## config.mk

```make
export PLATFORM = asap7
export DESIGN_NAME = sev_seg_scan_driver_flat
export DESIGN_NICKNAME = d
export VERILOG_FILES = /design/src/rtl/sev_seg_scan_driver_if.sv /design/src/rtl/sev_seg_scan_driver.sv /design/src/flat_wrapper.sv
export SDC_FILE = /design/constraint.sdc
export NUM_CORES = 1
export LEC_CHECK = 0
export CAP_MARGIN = 20
export CORE_UTILIZATION = 60
export CORNER = BC
export CTS_CLUSTER_SIZE = 28
export DETAILED_ROUTE_END_ITERATION = 10
export DONT_BUFFER_PORTS = 1
export PLACE_DENSITY = 0.78
export SLEW_MARGIN = 20
export SYNTH_ARGS = -nofsm -noshare
export SYNTH_HDL_FRONTEND = slang
export SYNTH_SLANG_ARGS = --single-unit
```

## constraint.sdc

```tcl
# times in ps, capacitances in fF
create_clock -name clk -period 545 [get_ports clk]
set_input_delay 27.25 -clock clk [delete_from_list [all_inputs] [get_ports clk]]
set_output_delay 27.25 -clock clk [all_outputs]
set_load 1 [all_outputs]
```

## src/rtl/sev_seg_scan_driver_if.sv

```systemverilog
// Display-side bundle of the seven-segment scanner: per-digit glyph/control
// inputs from the elevator controller and the registered panel pin outputs.
interface sev_seg_scan_driver_if #(
    parameter int NUM_DIGITS = 4
);
    logic [5*NUM_DIGITS-1:0] digit_codes;
    logic [NUM_DIGITS-1:0]   digit_en;
    logic [NUM_DIGITS-1:0]   blink_en;
    logic [NUM_DIGITS-1:0]   dp_en;
    logic [6:0]              segments;
    logic                    dp;
    logic [NUM_DIGITS-1:0]   select;
    logic                    frame_start;

    modport master (
        output digit_codes, digit_en, blink_en, dp_en,
        input  segments, dp, select, frame_start
    );

    modport slave (
        input  digit_codes, digit_en, blink_en, dp_en,
        output segments, dp, select, frame_start
    );
endinterface

```

## src/rtl/sev_seg_scan_driver.sv

```systemverilog
// Time-multiplexed N-digit common-anode seven-segment driver with a refresh
// prescaler, frame-latched glyph shadows, per-digit blanking/blink and decimal point.
module sev_seg_scan_driver #(
    parameter int NUM_DIGITS   = 4,
    parameter int CLK_DIV      = 100000,
    parameter int BLINK_FRAMES = 64
) (
    input  logic                 clk,
    input  logic                 reset,
    sev_seg_scan_driver_if.slave disp
);
    localparam int IW = (NUM_DIGITS > 1) ? $clog2(NUM_DIGITS) : 1;
    localparam int PW = $clog2(CLK_DIV);
    localparam int BW = (BLINK_FRAMES > 1) ? $clog2(BLINK_FRAMES) : 1;
    localparam logic [IW-1:0] LAST_IDX   = IW'(NUM_DIGITS - 1);
    localparam logic [PW-1:0] LAST_PRESC = PW'(CLK_DIV - 1);
    localparam logic [BW-1:0] LAST_BLINK = BW'(BLINK_FRAMES - 1);

    // Active-low glyph table; unused codes are blank.
    function automatic logic [6:0] decode_glyph(input logic [4:0] code);
        logic [6:0] seg;
        case (code)
            5'h00:   seg = 7'h40;
            5'h01:   seg = 7'h79;
            5'h02:   seg = 7'h24;
            5'h03:   seg = 7'h30;
            5'h04:   seg = 7'h19;
            5'h05:   seg = 7'h12;
            5'h06:   seg = 7'h02;
            5'h07:   seg = 7'h78;
            5'h08:   seg = 7'h00;
            5'h09:   seg = 7'h10;
            5'h0A:   seg = 7'h08;
            5'h0B:   seg = 7'h03;
            5'h0C:   seg = 7'h46;
            5'h0D:   seg = 7'h21;
            5'h0E:   seg = 7'h06;
            5'h0F:   seg = 7'h0E;
            5'h10:   seg = 7'b0100011;
            5'h11:   seg = 7'b1000011;
            5'h12:   seg = 7'b0111111;
            5'h13:   seg = 7'b1011100;
            5'h14:   seg = 7'b1100011;
            default: seg = 7'h7F;
        endcase
        return seg;
    endfunction

    logic [PW-1:0]           r_presc;
    logic [IW-1:0]           r_index;
    logic [5*NUM_DIGITS-1:0] r_sh_code;
    logic [NUM_DIGITS-1:0]   r_sh_en;
    logic [NUM_DIGITS-1:0]   r_sh_blink;
    logic [NUM_DIGITS-1:0]   r_sh_dp;
    logic [BW-1:0]           r_blink_cnt;
    logic                    r_blink_phase;
    logic [6:0]              r_segments;
    logic                    r_dp;
    logic [NUM_DIGITS-1:0]   r_select;
    logic                    r_frame_start;

    logic                    w_tick;
    logic                    w_load;
    logic                    w_visible;
    logic [6:0]              w_segments;
    logic                    w_dp;
    logic [NUM_DIGITS-1:0]   w_select;

    // Scan timing and the next-cycle pin values for the digit currently indexed.
    always_comb begin
        w_tick     = (r_presc == LAST_PRESC);
        w_load     = w_tick && (r_index == LAST_IDX);
        w_visible  = r_sh_en[r_index] && !(r_sh_blink[r_index] && r_blink_phase);
        w_select   = '1;
        w_segments = 7'h7F;
        w_dp       = 1'b1;
        if (w_visible) begin
            w_segments = decode_glyph(r_sh_code[5*int'(r_index) +: 5]);
            w_dp       = !r_sh_dp[r_index];
        end else begin
            w_segments = 7'h7F;
            w_dp       = 1'b1;
        end
        for (int i = 0; i < NUM_DIGITS; i++) begin
            w_select[i] = !(w_visible && (r_index == IW'(i)));
        end
    end

    // Prescaler, digit index, frame shadows, blink timing and registered pins.
    always_ff @(posedge clk) begin
        if (reset) begin
            r_presc       <= '0;
            r_index       <= LAST_IDX;
            r_sh_code     <= '0;
            r_sh_en       <= '0;
            r_sh_blink    <= '0;
            r_sh_dp       <= '0;
            r_blink_cnt   <= '0;
            r_blink_phase <= 1'b0;
            r_segments    <= 7'h7F;
            r_dp          <= 1'b1;
            r_select      <= '1;
            r_frame_start <= 1'b0;
        end else begin
            r_presc       <= w_tick ? '0 : r_presc + PW'(1);
            r_segments    <= w_segments;
            r_dp          <= w_dp;
            r_select      <= w_select;
            r_frame_start <= w_load;
            if (w_tick) begin
                r_index <= (r_index == LAST_IDX) ? '0 : r_index + IW'(1);
            end
            // Inputs are sampled only at the frame boundary so a frame never tears.
            if (w_load) begin
                r_sh_code  <= disp.digit_codes;
                r_sh_en    <= disp.digit_en;
                r_sh_blink <= disp.blink_en;
                r_sh_dp    <= disp.dp_en;
                if (r_blink_cnt == LAST_BLINK) begin
                    r_blink_cnt   <= '0;
                    r_blink_phase <= !r_blink_phase;
                end else begin
                    r_blink_cnt <= r_blink_cnt + BW'(1);
                end
            end
        end
    end

    assign disp.segments    = r_segments;
    assign disp.dp          = r_dp;
    assign disp.select      = r_select;
    assign disp.frame_start = r_frame_start;
endmodule

```

## src/flat_wrapper.sv

```systemverilog
// flat-port wrapper written by rule: the top's interface ports become plain ports
module sev_seg_scan_driver_flat 
#(
    parameter int NUM_DIGITS   = 4,
    parameter int CLK_DIV      = 100000,
    parameter int BLINK_FRAMES = 64
)
  (clk, reset, disp_digit_codes, disp_digit_en, disp_blink_en, disp_dp_en, disp_segments, disp_dp, disp_select, disp_frame_start);
  sev_seg_scan_driver_if #(.NUM_DIGITS(NUM_DIGITS)) disp_i ();
  input  logic clk;
  input  logic reset;
  input wire logic [$bits(disp_i.digit_codes)-1:0] disp_digit_codes;
  input wire logic [$bits(disp_i.digit_en)-1:0] disp_digit_en;
  input wire logic [$bits(disp_i.blink_en)-1:0] disp_blink_en;
  input wire logic [$bits(disp_i.dp_en)-1:0] disp_dp_en;
  output wire logic [$bits(disp_i.segments)-1:0] disp_segments;
  output wire logic [$bits(disp_i.dp)-1:0] disp_dp;
  output wire logic [$bits(disp_i.select)-1:0] disp_select;
  output wire logic [$bits(disp_i.frame_start)-1:0] disp_frame_start;
  assign disp_i.digit_codes = disp_digit_codes;
  assign disp_i.digit_en = disp_digit_en;
  assign disp_i.blink_en = disp_blink_en;
  assign disp_i.dp_en = disp_dp_en;
  assign disp_segments = disp_i.segments;
  assign disp_dp = disp_i.dp;
  assign disp_select = disp_i.select;
  assign disp_frame_start = disp_i.frame_start;
  sev_seg_scan_driver #(.NUM_DIGITS(NUM_DIGITS), .CLK_DIV(CLK_DIV), .BLINK_FRAMES(BLINK_FRAMES)) u_core (.clk(clk), .reset(reset), .disp(disp_i));
endmodule
```

## asap7_excerpts/config.mk

```make
# Excerpt of asap7/config.mk
# A value set with ?= is a default, which the design's own settings replace.
export DONT_USE_CELLS          = *x1p*_ASAP7* *xp*_ASAP7*
export DONT_USE_CELLS          += SDF* ICG*
export PLACE_DENSITY ?= 0.60
export MIN_ROUTING_LAYER       ?= M2
export MIN_CLK_ROUTING_LAYER   ?= M4
export MAX_ROUTING_LAYER       ?= M7
```

## asap7_excerpts/tech.lef

```lef
# Excerpt of asap7/lef/asap7_tech_1x_201209.lef
LAYER M2
  TYPE ROUTING ;
  DIRECTION HORIZONTAL ;
  WIDTH 0.018 ;
  PITCH 0.045 0.036 ;
END M2
LAYER M3
  TYPE ROUTING ;
  DIRECTION VERTICAL ;
  PITCH 0.036 ;
  WIDTH 0.018 ;
END M3
LAYER M4
  TYPE ROUTING ;
  DIRECTION HORIZONTAL ;
  PITCH 0.048 ;
  WIDTH 0.024 ;
END M4
LAYER M5
  TYPE ROUTING ;
  DIRECTION VERTICAL ;
  PITCH 0.048 ;
  WIDTH 0.024 ;
END M5
LAYER M6
  TYPE ROUTING ;
  DIRECTION HORIZONTAL ;
  PITCH 0.064 ;
  WIDTH 0.032 ;
END M6
LAYER M7
  TYPE ROUTING ;
  DIRECTION VERTICAL ;
  PITCH 0.064 ;
  WIDTH 0.032 ;
  TYPE ROUTING ;
  DIRECTION VERTICAL ;
END M7
# Excerpt of asap7/lef/asap7sc7p5t_28_R_1x_220121a.lef
SITE asap7sc7p5t
  CLASS CORE ;
  SIZE 0.054 BY 0.270 ;
END asap7sc7p5t
```

## asap7_excerpts/setRC.tcl

```tcl
# Excerpt of asap7/setRC.tcl
# kohm/um and fF/um, for estimates until the routed wires are extracted.
set_layer_rc -layer M2 -resistance 4.62311E-02 -capacitance 1.84542E-01
set_layer_rc -layer M3 -resistance 3.63251E-02 -capacitance 1.53955E-01
set_layer_rc -layer M4 -resistance 2.03083E-02 -capacitance 1.89434E-01
set_layer_rc -layer M5 -resistance 1.93005E-02 -capacitance 1.71593E-01
set_layer_rc -layer M6 -resistance 1.18619E-02 -capacitance 1.76146E-01
set_layer_rc -layer M7 -resistance 1.25311E-02 -capacitance 1.47030E-01
set_wire_rc -signal -resistance 3.23151E-02 -capacitance 1.73323E-01
set_wire_rc -clock -resistance 5.13971E-02 -capacitance 1.44549E-01
```

## asap7_excerpts/cells.lib

```liberty
/* Excerpt of the cell library that the flow read, with its values unchanged. It holds, for a
   selection of cell families, the type with the most total area after synthesis (run 1). Some cells
   of the worst setup path after synthesis (run 1) are included. Delay tables are given for some
   arcs of that path. The other tables are samples, cut to their first index points. Units and
   nominal conditions, the same in each file, are given once. Everything else is left out. */
/* asap7/lib/NLDM/asap7sc7p5t_OA_RVT_FF_nldm_211120.lib.gz */
library (asap7sc7p5t_OA_RVT_FF_nldm_211120) {
  delay_model : table_lookup;
  capacitive_load_unit (1,ff);
  leakage_power_unit : "1pW";
  time_unit : "1ps";
  voltage_unit : "1V";
  nom_temperature : 0;
  nom_voltage : 0.77;
  operating_conditions (PVT_0P77V_0C) {
    process : 1;
    temperature : 0;
    voltage : 0.77;
  }
  cell (OA211x2_ASAP7_75t_R) {
    area : 0.11664;
    leakage_power () {
      value : 109.87;
    }
    pin (Y) {
      direction : output;
      function : "(A1 * B * C) + (A2 * B * C)";
    }
    pin (A1) {
      direction : input;
      capacitance : 0.541166;
    }
    pin (A2) {
      direction : input;
      capacitance : 0.570419;
    }
    pin (B) {
      direction : input;
      capacitance : 0.437017;
    }
    pin (C) {
      direction : input;
      capacitance : 0.447261;
    }
  }
}
/* asap7/lib/NLDM/asap7sc7p5t_SIMPLE_RVT_FF_nldm_211120.lib.gz */
library (asap7sc7p5t_SIMPLE_RVT_FF_nldm_250407) {
  lu_table_template (delay_template_7x7) {
    variable_1 : input_net_transition;
    variable_2 : total_output_net_capacitance;
  }
  cell (NAND2x1_ASAP7_75t_R) {
    area : 0.08748;
    cell_leakage_power : 73.0228;
    leakage_power () {
      value : 73.0228;
    }
    pin (Y) {
      direction : output;
      function : "(!A) + (!B)";
    }
    pin (A) {
      direction : input;
      capacitance : 1.07898;
    }
    pin (B) {
      direction : input;
      capacitance : 1.08055;
    }
  }
  cell (OR5x1_ASAP7_75t_R) {
    area : 0.11664;
    pin (Y) {
      direction : output;
      function : "(A) + (B) + (C) + (D) + (E)";
      timing () {
        related_pin : "A";
        timing_sense : positive_unate;
        timing_type : combinational;
        cell_fall (delay_template_7x7) {
          index_1 ("5, 10, 20, 40, 80, 160, 320");
          index_2 ("0.72, 1.44, 2.88, 5.76, 11.52, 23.04, 46.08");
          values ( \
            "24.8194, 27.9999, 33.1568, 41.6579, 56.3827, 83.6684, 137.092", \
            "25.8202, 29.002, 34.1527, 42.6577, 57.3906, 84.6676, 138.089", \
            "28.3299, 31.511, 36.6507, 45.1517, 59.8698, 87.1713, 140.596", \
            "33.325, 36.5633, 41.723, 50.2192, 64.9971, 92.2677, 145.692", \
            "40.8286, 43.9722, 49.1674, 57.8134, 72.8704, 100.342, 153.745", \
            "52.126, 55.4229, 60.6812, 69.2225, 84.1494, 111.89, 165.642", \
            "69.5679, 73.1669, 78.7508, 87.554, 102.501, 129.991, 183.79" \
          );
        }
      }
    }
    pin (A) {
      direction : input;
      capacitance : 0.56734;
    }
    pin (B) {
      direction : input;
      capacitance : 0.522478;
    }
    pin (C) {
      direction : input;
      capacitance : 0.520474;
    }
    pin (D) {
      direction : input;
      capacitance : 0.52088;
    }
    pin (E) {
      direction : input;
      capacitance : 0.561649;
    }
  }
  cell (XOR2x2_ASAP7_75t_R) {
    area : 0.16038;
    pin (Y) {
      direction : output;
      function : "(A * !B) + (!A * B)";
      timing () {
        related_pin : "B";
        timing_sense : non_unate;
        timing_type : combinational;
        cell_rise (delay_template_7x7) {
          index_1 ("5, 10, 20, 40, 80, 160, 320");
          index_2 ("1.44, 2.88, 5.76, 11.52, 23.04, 46.08, 92.16");
          values ( \
            "23.7563, 26.3745, 30.8549, 38.8895, 54.2573, 84.6917, 145.422", \
            "25.3921, 28.0178, 32.4869, 40.5247, 55.8974, 86.3347, 147.082", \
            "28.3523, 30.9757, 35.4471, 43.4804, 58.8523, 89.293, 150.045", \
            "32.7811, 35.3928, 39.8584, 47.8967, 63.2699, 93.7107, 154.458", \
            "39.2371, 41.8523, 46.3264, 54.3679, 69.7531, 100.177, 160.907", \
            "48.7828, 51.403, 55.8866, 63.9474, 79.327, 109.777, 170.522", \
            "63.5591, 66.2051, 70.6985, 78.7952, 94.2042, 124.651, 185.44" \
          );
        }
      }
    }
    pin (A) {
      direction : input;
      capacitance : 0.995826;
    }
    pin (B) {
      direction : input;
      capacitance : 1.08174;
    }
  }
}
/* asap7/lib/NLDM/asap7sc7p5t_SEQ_RVT_FF_nldm_220123.lib */
library (asap7sc7p5t_SEQ_RVT_FF_nldm_220123) {
  power_lut_template (passive_power_template_7x1) {
    variable_1 : input_transition_time;
  }
  cell (DFFHQNx1_ASAP7_75t_R) {
    area : 0.2916;
    leakage_power () {
      value : 150.698;
    }
    pin (QN) {
      direction : output;
      function : "IQN";
    }
    pin (CLK) {
      direction : input;
      capacitance : 0.52201;
      internal_power () {
        when : "(!D * !QN)";
        fall_power (passive_power_template_7x1) {
          index_1 ("5, 10");
          values ( \
            "0.729938, 0.724046" \
          );
        }
      }
    }
    pin (D) {
      direction : input;
      capacitance : 0.62135;
    }
    ff (IQN,IQNN) {
      clocked_on : "CLK";
      next_state : "!D";
    }
  }
}
```

Word level (Yosys, flattened, before mapping)
Memories as Yosys holds them, arrays and structs flattened. A register that Yosys moved wholly into a read port is not among the register bits.
Index checks and enable logic that the tools add are counted.
{"block": "totals", "latchBits": 0, "ram_bits": 0, "in_bits": 34, "n_memories": 1, "rom_bits": 224, "regBits": 64}
{"name": "(no name shown)", "words": 32, "width": 7, "read_ports": 1, "rd_ports_with_merged_regs": 1, "wr": 0, "line": "sev_seg_scan_driver.sv:22", "text": "case (code)"}
{"block": "op_classes", "n_lt_le_gt_ge": 1, "n_mul": 1, "n_div": 0, "bitwise_logic": 1, "addsub": 3, "eq_ne": 5, "n_reduce_logical": 18, "shift": 1, "mux": 8}
{"cell": "$shiftx A20 B32 Y5", "count": 1}
{"cell": "$add A17 B1 Y17 const B", "count": 1}
{"cell": "$eq A17 B17 Y1 const B", "count": 1}
{"cell": "$logic_and A1 B1 Y1", "count": 7}
{"cell": "$logic_not A1 Y1", "count": 7}
{"cell": "$add A6 B1 Y6 const B", "count": 1}
{"cell": "$bmux W1 S2", "count": 3}
{"cell": "$eq A6 B6 Y1 const B", "count": 1}
{"cell": "$mux W6", "count": 1}
{"cell": "$mul A3 B2 Y5 const A", "count": 1}
{"cell": "$eq A2 B2 Y1 const B", "count": 2}
{"cell": "$reduce_or A2 Y1", "count": 2}
{"cell": "$lt A2 B3 Y1 const B", "count": 1}
{"cell": "$mux W1", "count": 3}
{"cell": "$add A2 B1 Y2 const B", "count": 1}
{"cell": "$eq A2 B1 Y1 const B", "count": 1}
{"cell": "$logic_not A2 Y1", "count": 1}
{"cell": "$mux W2", "count": 1}
{"cell": "$reduce_and A2 Y1", "count": 1}
{"cell": "$not A1 Y1", "count": 1}

Logic depth before layout (Yosys ltp)
Gate-level depths: netlist (run 1).
{"block": "logic_depth", "word_depth": 7, "ltp_mapped": 9}

Worst setup path before layout (run 1)
No wires, ideal clock.
{"block": "synth_path", "path_kind": "register to register", "start": "register u_core.r_presc[0]", "end": "register u_core.r_presc[16]", "setup_ps": 14.9, "t_required_ps": 530.1, "synth_period_minus_slack_ps": 258.2, "stages_incl_launch_ff": 7, "slack_ps": 286.8, "arrival_ps": 243.3, "n_path_buf": 0, "path_cell_list": "DFFHQNx1 > OR5x1 > OR5x1 > OR5x1 > OR3x1 > XOR2x2 > AND2x4"}
{"block": "synth_between", "elab_chain_len": 2}
{"element": "start: declaration", "line": "sev_seg_scan_driver.sv:49", "text": "logic [PW-1:0] r_presc;"}
{"element": "start signal: assignment", "line": "sev_seg_scan_driver.sv:105", "text": "r_presc <= w_tick ? '0 : r_presc + PW'(1);"}
{"element": "branches (longest 2 deep; another with $add A17 B1 Y17)"}
Parallel ways; which one is timed is not known.
A chain may end at the register's enable or synchronous reset.

Final worst setup path (run 1)
{"block": "layout_path", "start": "register u_core.r_presc[0]", "end": "register u_core.r_sh_dp[3]"}
{"block": "layout_between", "elab_chain_len": 2}
{"element": "$eq A17 B17 Y1", "line": "sev_seg_scan_driver.sv:71", "text": "w_tick = (r_presc == LAST_PRESC);"}
{"element": "$logic_and A1 B1 Y1", "line": "sev_seg_scan_driver.sv:72", "text": "w_load = w_tick && (r_index == LAST_IDX);"}
{"element": "end signal: assignment", "line": "sev_seg_scan_driver.sv:118", "text": "r_sh_dp <= disp.dp_en;"}
{"element": "end: declaration", "line": "sev_seg_scan_driver.sv:54", "text": "logic [NUM_DIGITS-1:0] r_sh_dp;"}
No other way between the ends.

Cells and area after synthesis (run 1), for the excerpt's cell types
{"cell": "DFFHQNx1", "count": 71, "total_area_um2": 20.704}
{"cell": "OA211x2", "count": 50, "total_area_um2": 5.832}
{"cell": "NAND2x1", "count": 59, "total_area_um2": 5.161}
{"cell": "XOR2x2", "count": 7, "total_area_um2": 1.123}
{"cell": "OR5x1", "count": 8, "total_area_um2": 0.933}
{"cell": "types not in the excerpt (20)", "count": 173, "total_area_um2": 14.595}
{"cell": "total", "count": 368, "total_area_um2": 48.347}

Cell delays on the worst setup path before layout (run 1)
No wires, ideal clock.
{"block": "synth_launch", "path_kind": "register to register", "launch_clk_at_ps": 0.0}
{"cell": "DFFHQNx1", "pins": "CLK->QN", "edge_in_out": "rise->fall", "input_slew_ps": 0.0, "load_cap_fF": 3.99, "arc_delay_ps": 43.5, "t_out_ps": 43.5}
{"cell": "OR5x1", "pins": "A->Y", "edge_in_out": "fall->fall", "input_slew_ps": 30.0, "load_cap_fF": 4.50, "arc_delay_ps": 44.0, "t_out_ps": 87.4}
{"cell": "OR5x1", "pins": "D->Y", "edge_in_out": "fall->fall", "input_slew_ps": 30.5, "load_cap_fF": 3.96, "arc_delay_ps": 46.6, "t_out_ps": 134.0}
{"cell": "OR5x1", "pins": "E->Y", "edge_in_out": "fall->fall", "input_slew_ps": 27.9, "load_cap_fF": 3.24, "arc_delay_ps": 44.1, "t_out_ps": 178.2}
{"cell": "OR3x1", "pins": "C->Y", "edge_in_out": "fall->fall", "input_slew_ps": 24.5, "load_cap_fF": 1.71, "arc_delay_ps": 26.3, "t_out_ps": 204.5}
{"cell": "XOR2x2", "pins": "B->Y", "edge_in_out": "fall->rise", "input_slew_ps": 13.6, "load_cap_fF": 1.09, "arc_delay_ps": 25.8, "t_out_ps": 230.3}
{"cell": "AND2x4", "pins": "B->Y", "edge_in_out": "rise->rise", "input_slew_ps": 8.0, "load_cap_fF": 0.62, "arc_delay_ps": 13.0, "t_out_ps": 243.3}
{"block": "synth_path_end", "arrival_ps": 243.3, "t_required_ps": 530.1, "slack_ps": 286.8}

==> results.cfg, run 1 <==
[worst_setup_path]
critPathCaptureType = register
r2r_start = u_core.r_presc[0]
arrival_ps = 376
crit_path_start_kind = register
endpoint = u_core.r_sh_dp[3]
required_ps = 583
crit_start = u_core.r_presc[0]
reg2reg_to = u_core.r_sh_dp[3]
crit_fanout = 39
critPathKind = register to register
reg2reg_slack_ps = 208
reg2reg_depth = 7

[power_and_ir_drop]
ir_drop_v = 0.00220
power.density_nw_per_um2 = 6290
power_leakage_nw = 36.7

[synth]
ys.flop_type = DFFHQNx1
synth_nets = 402
yosys_register_bits = 71
syn_area_um2 = 48.3
async_flop_share_pct = 0
synthesis.instances = 368
yosysUniqueCellTypes = 25
yosys_warnings = 1
synth_sequential_area_ratio_pct = 42.8
syn_area_per_cell_um2 = 0.131

[die]
dieArea_um2 = 120
core_um2 = 77.0
die_w_um = 11.0
die_h_um = 11.0
rows = 32
io_pins = 47
start_util_pct = 62.8

[clocking]
clk_pin_slew_ps = 26
clock_latency_ps = 46
cts_inserted_buffers = 9
cts_max_level = 3
ctsRootBufferMaster = BUFx2
cts_tree = built
cts_max_path_buffers = 2
clock-sinks = 71

[run]
max-cap-violations = 0

[layout]
final_cell_mix = BUFx2, DFFHQNx1, NAND2x1, OA211x2, INVx1
layout.nets = 457
area_growth_pct = 14.0
layout_commonest_cell = BUFx2
n_antenna_cell = 0
final_design_area_no_fill_um2 = 55.1
ff_latch_area_um2 = 20.7
multi_input_area_um2 = 24.3
layout.cells.non_filler = 492
num-fill-cells = 391
drive_gt1_share_pct = 41.6

[sta]
fin_crit_sh_pct = 61.9
tightest_slew_ps = 189
hold_viol = 0
rsz0062_at_grt = false
slew_headroom_pct = 40.8
skew_ps = 4.03
final_max_slew_viol_count = 0
setup_violations = 0
fin_tns_setup_ps = 0
fin_crit_ps = 337
fmax_mhz = 2960

[global_routing]
track_usage_pct = 8.58
grt_pass1_vias = 3130
grt_max_degree = 43
grt.overflow.total = 0
grt_pass1_wl_um = 1370

[placement]
dpl_cell_area_um2 = 48.5
dp.cells = 409
hpwl_um = 543
io_buffers = 0
gp_congestion = 0.525

[route]
antenna_left = 0
route.vias.total = 3341
dr.pass1.iters = 2
drc_errors = 0
drt-m2-wl_um = 329
via_per_inst = 6.79
routed_wl_um = 829
dr.first_iter.drc_count = 139
route.m4.wl_um = 71
routed-wl-m3_um = 396
wl_per_cell_um = 1.68

[min_path]
holdCritPathClass = input port to register

[run_status]
status = finished clean
## synth_stat cells (2+ instances only)
master,number,area share (%)
OR2x2,11,2.0
AO221x1,2,0.60
OA21x2,4,0.84
NAND2x1,59,11
BUFx3,3,0.54
BUFx2,20,3.0
XOR2x2,7,2.3
OR3x1,19,3.4
OR4x1,6,1.3
XNOR2x2,5,1.7
INVx1,34,3.1
OR5x1,8,1.9
OA211x2,50,12
AO21x1,16,2.9
NOR2x1,7,1.3
AND3x1,16,2.9
DFFHQNx1,71,43
AND2x2,14,2.5
OAI21x1,10,2.4
## sequential cells by signal, summed over array words and instances (netlist names), 2 cells and up
signal                flops
u_core.disp.segments      7
u_core.disp.select        4
u_core.r_sh_blink         4
u_core.r_sh_code         20
u_core.r_sh_en            4
u_core.r_index            2
u_core.r_presc           17
u_core.r_blink_cnt        6
u_core.r_sh_dp            4
## report_power, final
group          switching (W)  internal, W    total, W
combinational     0.00000418   0.00000562  0.00000983
clock              0.0000694    0.0000708    0.000140
sequential       0.000000903     0.000196    0.000196
total              0.0000745     0.000272    0.000347
## logic make-up after synthesis
| logic type | synth area share, % |
|---|---|
| simple gates | 26.3 |
| flops | 42.8 |
| buf+inv | 6.88 |
| compound gates | 20.0 |
| xor+xnor | 3.98 |
## worst max-delay path, stage by stage, from the launching register on
cell      delay, ps
DFFHQNx1         51
OR5x1            47
OR5x1            40
OR4x2            68
BUFx3            56
NAND2x1          16
OA211x2          21
BUFx2            13
## per-stage QoR
| stage | total power [W] | worst slack [ps] | utilization (%) | hold slack (ps) |
|---|---|---|---|---|
| after floorplan | 0.000209 | 287 | - | 23.7 |
| after global placement | 0.000209 | 231 | 63.0 | 24.3 |
| after detailed placement | 0.000209 | 224 | 63.0 | 24.6 |
| after CTS | 0.000347 | 212 | 71.6 | 5.74 |
| after global routing | 0.000353 | 197 | 71.6 | 5.46 |
| final | 0.000347 | 208 | 71.6 | 7.63 |
## what timing repair did
| action | CTS | global route |
|---|---|---|
| hold endpoints to repair | 34 | 0 |
| gates resized for setup | 0 | 0 |
| hold buffers | 67 | 0 |
| setup buffers | 0 | 0 |
## per-layer routing
layer	vias to the layer above	GRT usage (%)	part of all wire (%)
M7	-	0	0
M6	0	0	0
M5	2	3.53	3.9
M4	33	2.58	8.6
M3	155	16.5	48
M2	1776	19.5	40
M1	1375	-	-
## cell type report
cell class                      instances  share of cell area (%)
Clock buffer                           15                    3.02
Clock inverter                          1                   0.132
Inverter                               34                    2.70
Multi-Input combinational cell        239                    44.2
Sequential cell                        71                    37.6
Tap cell                               64                    3.39
Timing Repair Buffer                   68                    9.02
## worst min-delay path by stage
| stage | startpoint | endpoint | depth (start not counted) |
|---|---|---|---|
| 2_1_floorplan | reset | u_core.disp.frame_start | 1 |
| 3_3_place_gp | reset | u_core.disp.frame_start | 1 |
| 3_5_place_dp | reset | u_core.disp.frame_start | 1 |
| 4_1_cts | reset | u_core.r_index[1] | 3 |
| 5_1_grt | reset | u_core.r_index[1] | 3 |
| 6_report | reset | u_core.r_index[1] | 3 |
Power figures use the tool's default switching activity.
==> run 2: changes to the inputs <==
Settings changed: ABC_AREA set to 1.
Clock period 545 ps to 330 ps, I/O delays scaled along.
==> results.cfg, run 2 <==
[run_status]
status = finished clean

[clocking]
cts_max_path_buffers = 2
clk_pin_slew_ps = 27
cts_inserted_buffers = 9
cts_max_level = 3
ctsRootBufferMaster = BUFx2
cts_tree = built
clock_latency_ps = 47
clock-sinks = 71
postCtsSetupBuffers = 0
ctsResizeCount = 0

[sta]
postLayoutSetupSlackWorst_ps = 64.7
hold_viol = 0
fin_tns_setup_ps = 0
rsz0062_at_grt = false
fin_crit_sh_pct = 80.4
slew_headroom_pct = 36.3
fin_crit_ps = 265
tightest_slew_ps = 204
skew_ps = 3.64
fmax_mhz = 3770
final_max_slew_viol_count = 0
setup_violations = 0

[layout]
top_register = u_core.r_sh_code
largest_register_ff_count = 20
n_antenna_cell = 0
final_cell_mix = NAND2x1, BUFx2, DFFHQNx1, INVx1, AOI21x1
final_util_pct = 71.4
layout.nets = 613
final_design_area_no_fill_um2 = 68.9
layout_commonest_cell = NAND2x1
area_growth_pct = 15.0
drive_gt1_share_pct = 30.3

[placement]
gp_congestion = 0.530
io_buffers = 0
hpwl_um = 687
place_ws_ps = 85.1
dpl_cell_area_um2 = 59.9

[synth]
async_flop_share_pct = 0
synth_sequential_area_ratio_pct = 34.5
ys.flop_type = DFFHQNx1
synth_nets = 521
syn_area_per_cell_um2 = 0.123
synth_area_leader_cell = DFFHQNx1
yosys_warnings = 1
yosysUniqueCellTypes = 32
syn_area_um2 = 60.0
synth_top_area_share_pct = 34.5
synthMostInstantiatedCell = NAND2x1
netlist_top_cells_area = DFFHQNx1, NAND2x1, AOI21x1
synthesis.instances = 487
synth_top_cells_by_count = NAND2x1, DFFHQNx1, INVx1
yosys_register_bits = 71

[route]
wl_per_cell_um = 1.51
antenna_left = 0
drc_errors = 0
route.vias.total = 3973
dr.pass1.iters = 3
via_per_inst = 6.06
dr.first_iter.drc_count = 46
route.m4.wl_um = 75
routed-wl-m3_um = 489
routed_wl_um = 993
drt-m2-wl_um = 405

[die]
die_h_um = 12.0
io_pins = 47
dieArea_um2 = 144
start_util_pct = 62.1
core_um2 = 96.6
rows = 36
die_w_um = 12.0

[worst_setup_path]
required_ps = 377
max_stage_delay_ps = 83
arrival_ps = 313
path_common_cell = BUFx2
crit_fanout = 46
r2r_start = u_core.r_index[1]
critPathCaptureType = register
crit_path_start_kind = register
path_cells = NOR2x2 -> NAND3x2 -> INVx3 -> NAND2x1 -> BUFx2 -> AOI21x1 -> BUFx2
crit_start = u_core.r_index[1]
crit_path_top_delay_cell = DFFHQNx1
cp_top_family = flip-flops
crit_buf_inv = 3
critPathKind = register to register

[run]
max-cap-violations = 0

[global_routing]
grt_max_degree = 47
track_usage_pct = 9.00
grt_pass1_wl_um = 1730
grt_pass1_vias = 3891
grt.overflow.total = 0

[power_and_ir_drop]
power.density_nw_per_um2 = 8700
ir_drop_v = 0.00357
power_leakage_nw = 46.6

[min_path]
hp-start = disp_dp_en[2]
holdCritPathClass = input port to register
-- run 2: cell count changes in the layout (fill, tap and decap cells not counted), moves of 6 or more --
| cell | change |
|---|---|
| NAND2x1 | +53 |
| BUFx2 | +29 |
| INVx1 | +34 |
| OAI21x1 | +10 |
| OR3x1 | -19 |
| NAND3x1 | +6 |
| NOR2x1 | +26 |
| AND2x2 | -7 |
| NOR2x2 | +11 |
| AOI21x1 | +55 |
| NAND2x2 | +9 |
| OA211x2 | -50 |
| OR5x1 | -8 |
-- run 2: layer usage --
layer / track usage [%] / share of wire [%] / up-vias
M7: 0 / 0 / -
M6: 0 / 0 / 0
M5: 1.96 / 2.1 / 0
M4: 3.64 / 7.6 / 27
M3: 18.3 / 49 / 155
M2: 19.8 / 41 / 2094
M1: - / - / 1697
-- run 2: cell type report --
cell class | count | area (um2)
multi-input combinational | 321 | 33.4
fill | 516 | 27.6
sequential | 71 | 20.7
timing repair buffer | 99 | 7.25
inverter | 77 | 3.59
tap | 72 | 2.10
clock buffer | 16 | 1.94
-- run 2: what timing repair did --
item | in CTS | in global routing
hold buffers | 97 | 0
setup endpoints to repair | 0 | 0
endpoints found under the hold margin | 55 | 0
-- run 2: path summary, 6_finish.rpt --
kind                            slack (ps)             endpoint  cells after the start
worst max register to register          65  u_core.r_sh_code[2]                      7
worst min register to register          42   u_core.r_presc[15]                      1
worst min-delay path                     6    u_core.r_sh_dp[2]                      5
worst max-delay path                    65  u_core.r_sh_code[2]                      7
-- run 2: logic make-up after synthesis --
logic type	count (synthesis)	synth area share [%]
xor+xnor	9	2.41
simple gates	213	34.4
buf+inv	95	9.80
compound gates	99	18.8
flops	71	34.5
-- run 2: stage by stage --
step	std cells	power, W	hold WS (ps)
2_1_floorplan	487	0.000349	21.3
3_3_place_gp	543	0.000343	16.3
3_5_place_dp	543	0.000343	16.0
4_1_cts	656	0.000602	4.35
5_1_grt	656	0.000611	2.48
6_report	656	0.000600	5.60
-- run 2: where the power goes --
part / switching (W) / internal (W)
sequential: 0.00000123 / 0.000323
clock: 0.000116 / 0.000139
combinational: 0.0000121 / 0.00000876
-- run 2: worst register-to-register path, stage by stage, from the launching register on --
cell	delay, ps
DFFHQNx1	83
NOR2x2	36
NAND3x2	23
INVx3	42
NAND2x1	37
BUFx2	18
AOI21x1	7
BUFx2	20
==> run 3: changes to the inputs <==
Settings changed: CORE_UTILIZATION 60 to 57.
Clock period 330 ps to 240 ps, I/O delays scaled along.
==> results.cfg, run 3 (same netlist as run 2, synthesis figures left out) <==
[sta]
slew_headroom_pct = 35.3
skew_ps = 4.78
holdWs_ps = 2.79
fmax_mhz = 4290
rsz0062_at_grt = false
fin_tns_setup_ps = 0
hold_viol = 0
fin_crit_ps = 233
fin_crit_sh_pct = 97.2
tightest_slew_ps = 207
setup_violations = 0
final_max_slew_viol_count = 0

[placement]
hpwl_um = 704
dp.cells = 552
io_buffers = 0
gp_congestion = 0.540

[power_and_ir_drop]
power_leakage_nw = 49.4
power_frac_comb_pct = 4.7
pwr-share-clk_pct = 42.9
power.density_nw_per_um2 = 11800
p_int_w = 0.000672
ir_drop_v = 0.00988
pwr-share-seq_pct = 52.4
netSwitchingFraction_pct = 20.9
switching_power_w = 0.000178

[clocking]
cts_tree = built
postCtsSetupBuffers = 0
clock-sinks = 71
cts_inserted_buffers = 9
clock_latency_ps = 48
ctsRootBufferMaster = BUFx2
clk_pin_slew_ps = 26
cts_max_path_buffers = 2
cts_max_level = 3

[worst_setup_path]
required_ps = 287
crit_path_start_kind = register
reg2reg_depth = 11
critPathCaptureType = register
crit_fanout = 17
arrival_ps = 280
r2r_start = u_core.r_presc[14]
reg2reg_slack_ps = 7
critPathKind = register to register
path_common_cell = BUFx2
max_stage_delay_ps = 48
cp.depth = 11
crit_path_top_delay_cell = DFFHQNx1
cp_top_family = buffers and inverters
path_cells = INVx1 -> NOR2x1 -> NAND3x1 -> NOR2x2 -> NAND3x2 -> INVx6 -> BUFx12f -> NAND2x1 -> BUFx2 -> AOI21x1 -> BUFx2
crit_start = u_core.r_presc[14]
crit_buf_inv = 5

[layout]
layout.nets = 648
top_register = u_core.r_sh_code
drive_gt1_share_pct = 34.1
final_cell_mix = BUFx2, NAND2x1, DFFHQNx1, INVx1, AOI21x1
ff_latch_area_um2 = 20.7
area_growth_pct = 20.3
layout_commonest_cell = BUFx2
num-fill-cells = 488
largest_register_ff_count = 20
layout.cells.non_filler = 692
multi_input_area_um2 = 33.4
n_antenna_cell = 0

[global_routing]
track_usage_pct = 9.41
grt_max_degree = 42
grt_pass1_wl_um = 1820
grt_pass1_vias = 4159
grt.overflow.total = 0

[die]
rows = 37
start_util_pct = 58.8
core_um2 = 102
die_h_um = 12.3
dieArea_um2 = 150
die_w_um = 12.3
io_pins = 47

[route]
routed_wl_um = 1110
drc_errors = 0
dr.pass1.iters = 3
wl_per_cell_um = 1.60
route.vias.total = 4217
dr.first_iter.drc_count = 64
via_per_inst = 6.09
antenna_left = 0

[min_path]
min_path_cells = 5
holdCritPathClass = input port to register
hp-start = disp_digit_codes[12]

[run]
max-cap-violations = 0

[run_status]
status = finished clean
==> run 3: timing repair <==
action | 4_1_cts | 5_1_grt
gates resized for setup | 0 | 4
setup endpoints to repair | 0 | 20
hold buffers | 114 | 10
hold endpoints to repair | 57 | 10
==> run 3: routing by layer <==
metal	wire [um]	GRT usage [%]
M7	0	0
M2	402	19.1
M6	0	0
M4	73	3.31
M5	42	3.18
M3	589	20.1
==> run 3: final cells by class <==
class / count / share of cell area (%)
multi-input combinational: 321 / 46.3
sequential: 71 / 28.7
timing repair buffer: 133 / 14.0
inverter: 77 / 5.04
tap: 74 / 2.99
clock buffer: 15 / 2.81
timing repair inverter: 1 / 0.121
==> run 3: worst min-delay path, cell delays in order <==
cell     delay, ps
BUFx2           11
NAND2x1          8
BUFx2           13
AOI21x1          6
BUFx2           13
==> run 3: power by group through the flow <==
stage	clock network (W)	logic [W]	registers [W]
2_1_floorplan	0	0.0000157	0.000464
3_3_place_gp	0	0.00000751	0.000464
3_5_place_dp	0	0.00000762	0.000464
4_1_cts	0.000370	0.0000359	0.000445
5_1_grt	0.000381	0.0000417	0.000446
6_report	0.000365	0.0000400	0.000445
==> run 3: path summary, 6_finish.rpt <==
| kind | to |
|---|---|
| min reg2reg | u_core.r_presc[15] |
| max | u_core.r_sh_code[1] |
| min | u_core.r_sh_code[12] |
| max reg2reg | u_core.r_sh_code[1] |
==> run 3: metrics by stage <==
stage / setup slack (ps) / power, W / instance area, um2 / util, %
floorplan: 47.9 / 0.000479 / 60.0 / -
global placement: 27.3 / 0.000471 / 60.8 / 59.6
detailed placement: 25.6 / 0.000471 / 60.8 / 59.6
CTS: 0.975 / 0.000851 / 71.1 / 69.8
global route: 2.02 / 0.000869 / 72.1 / 70.7
finish: 6.68 / 0.000851 / 72.1 / 70.7
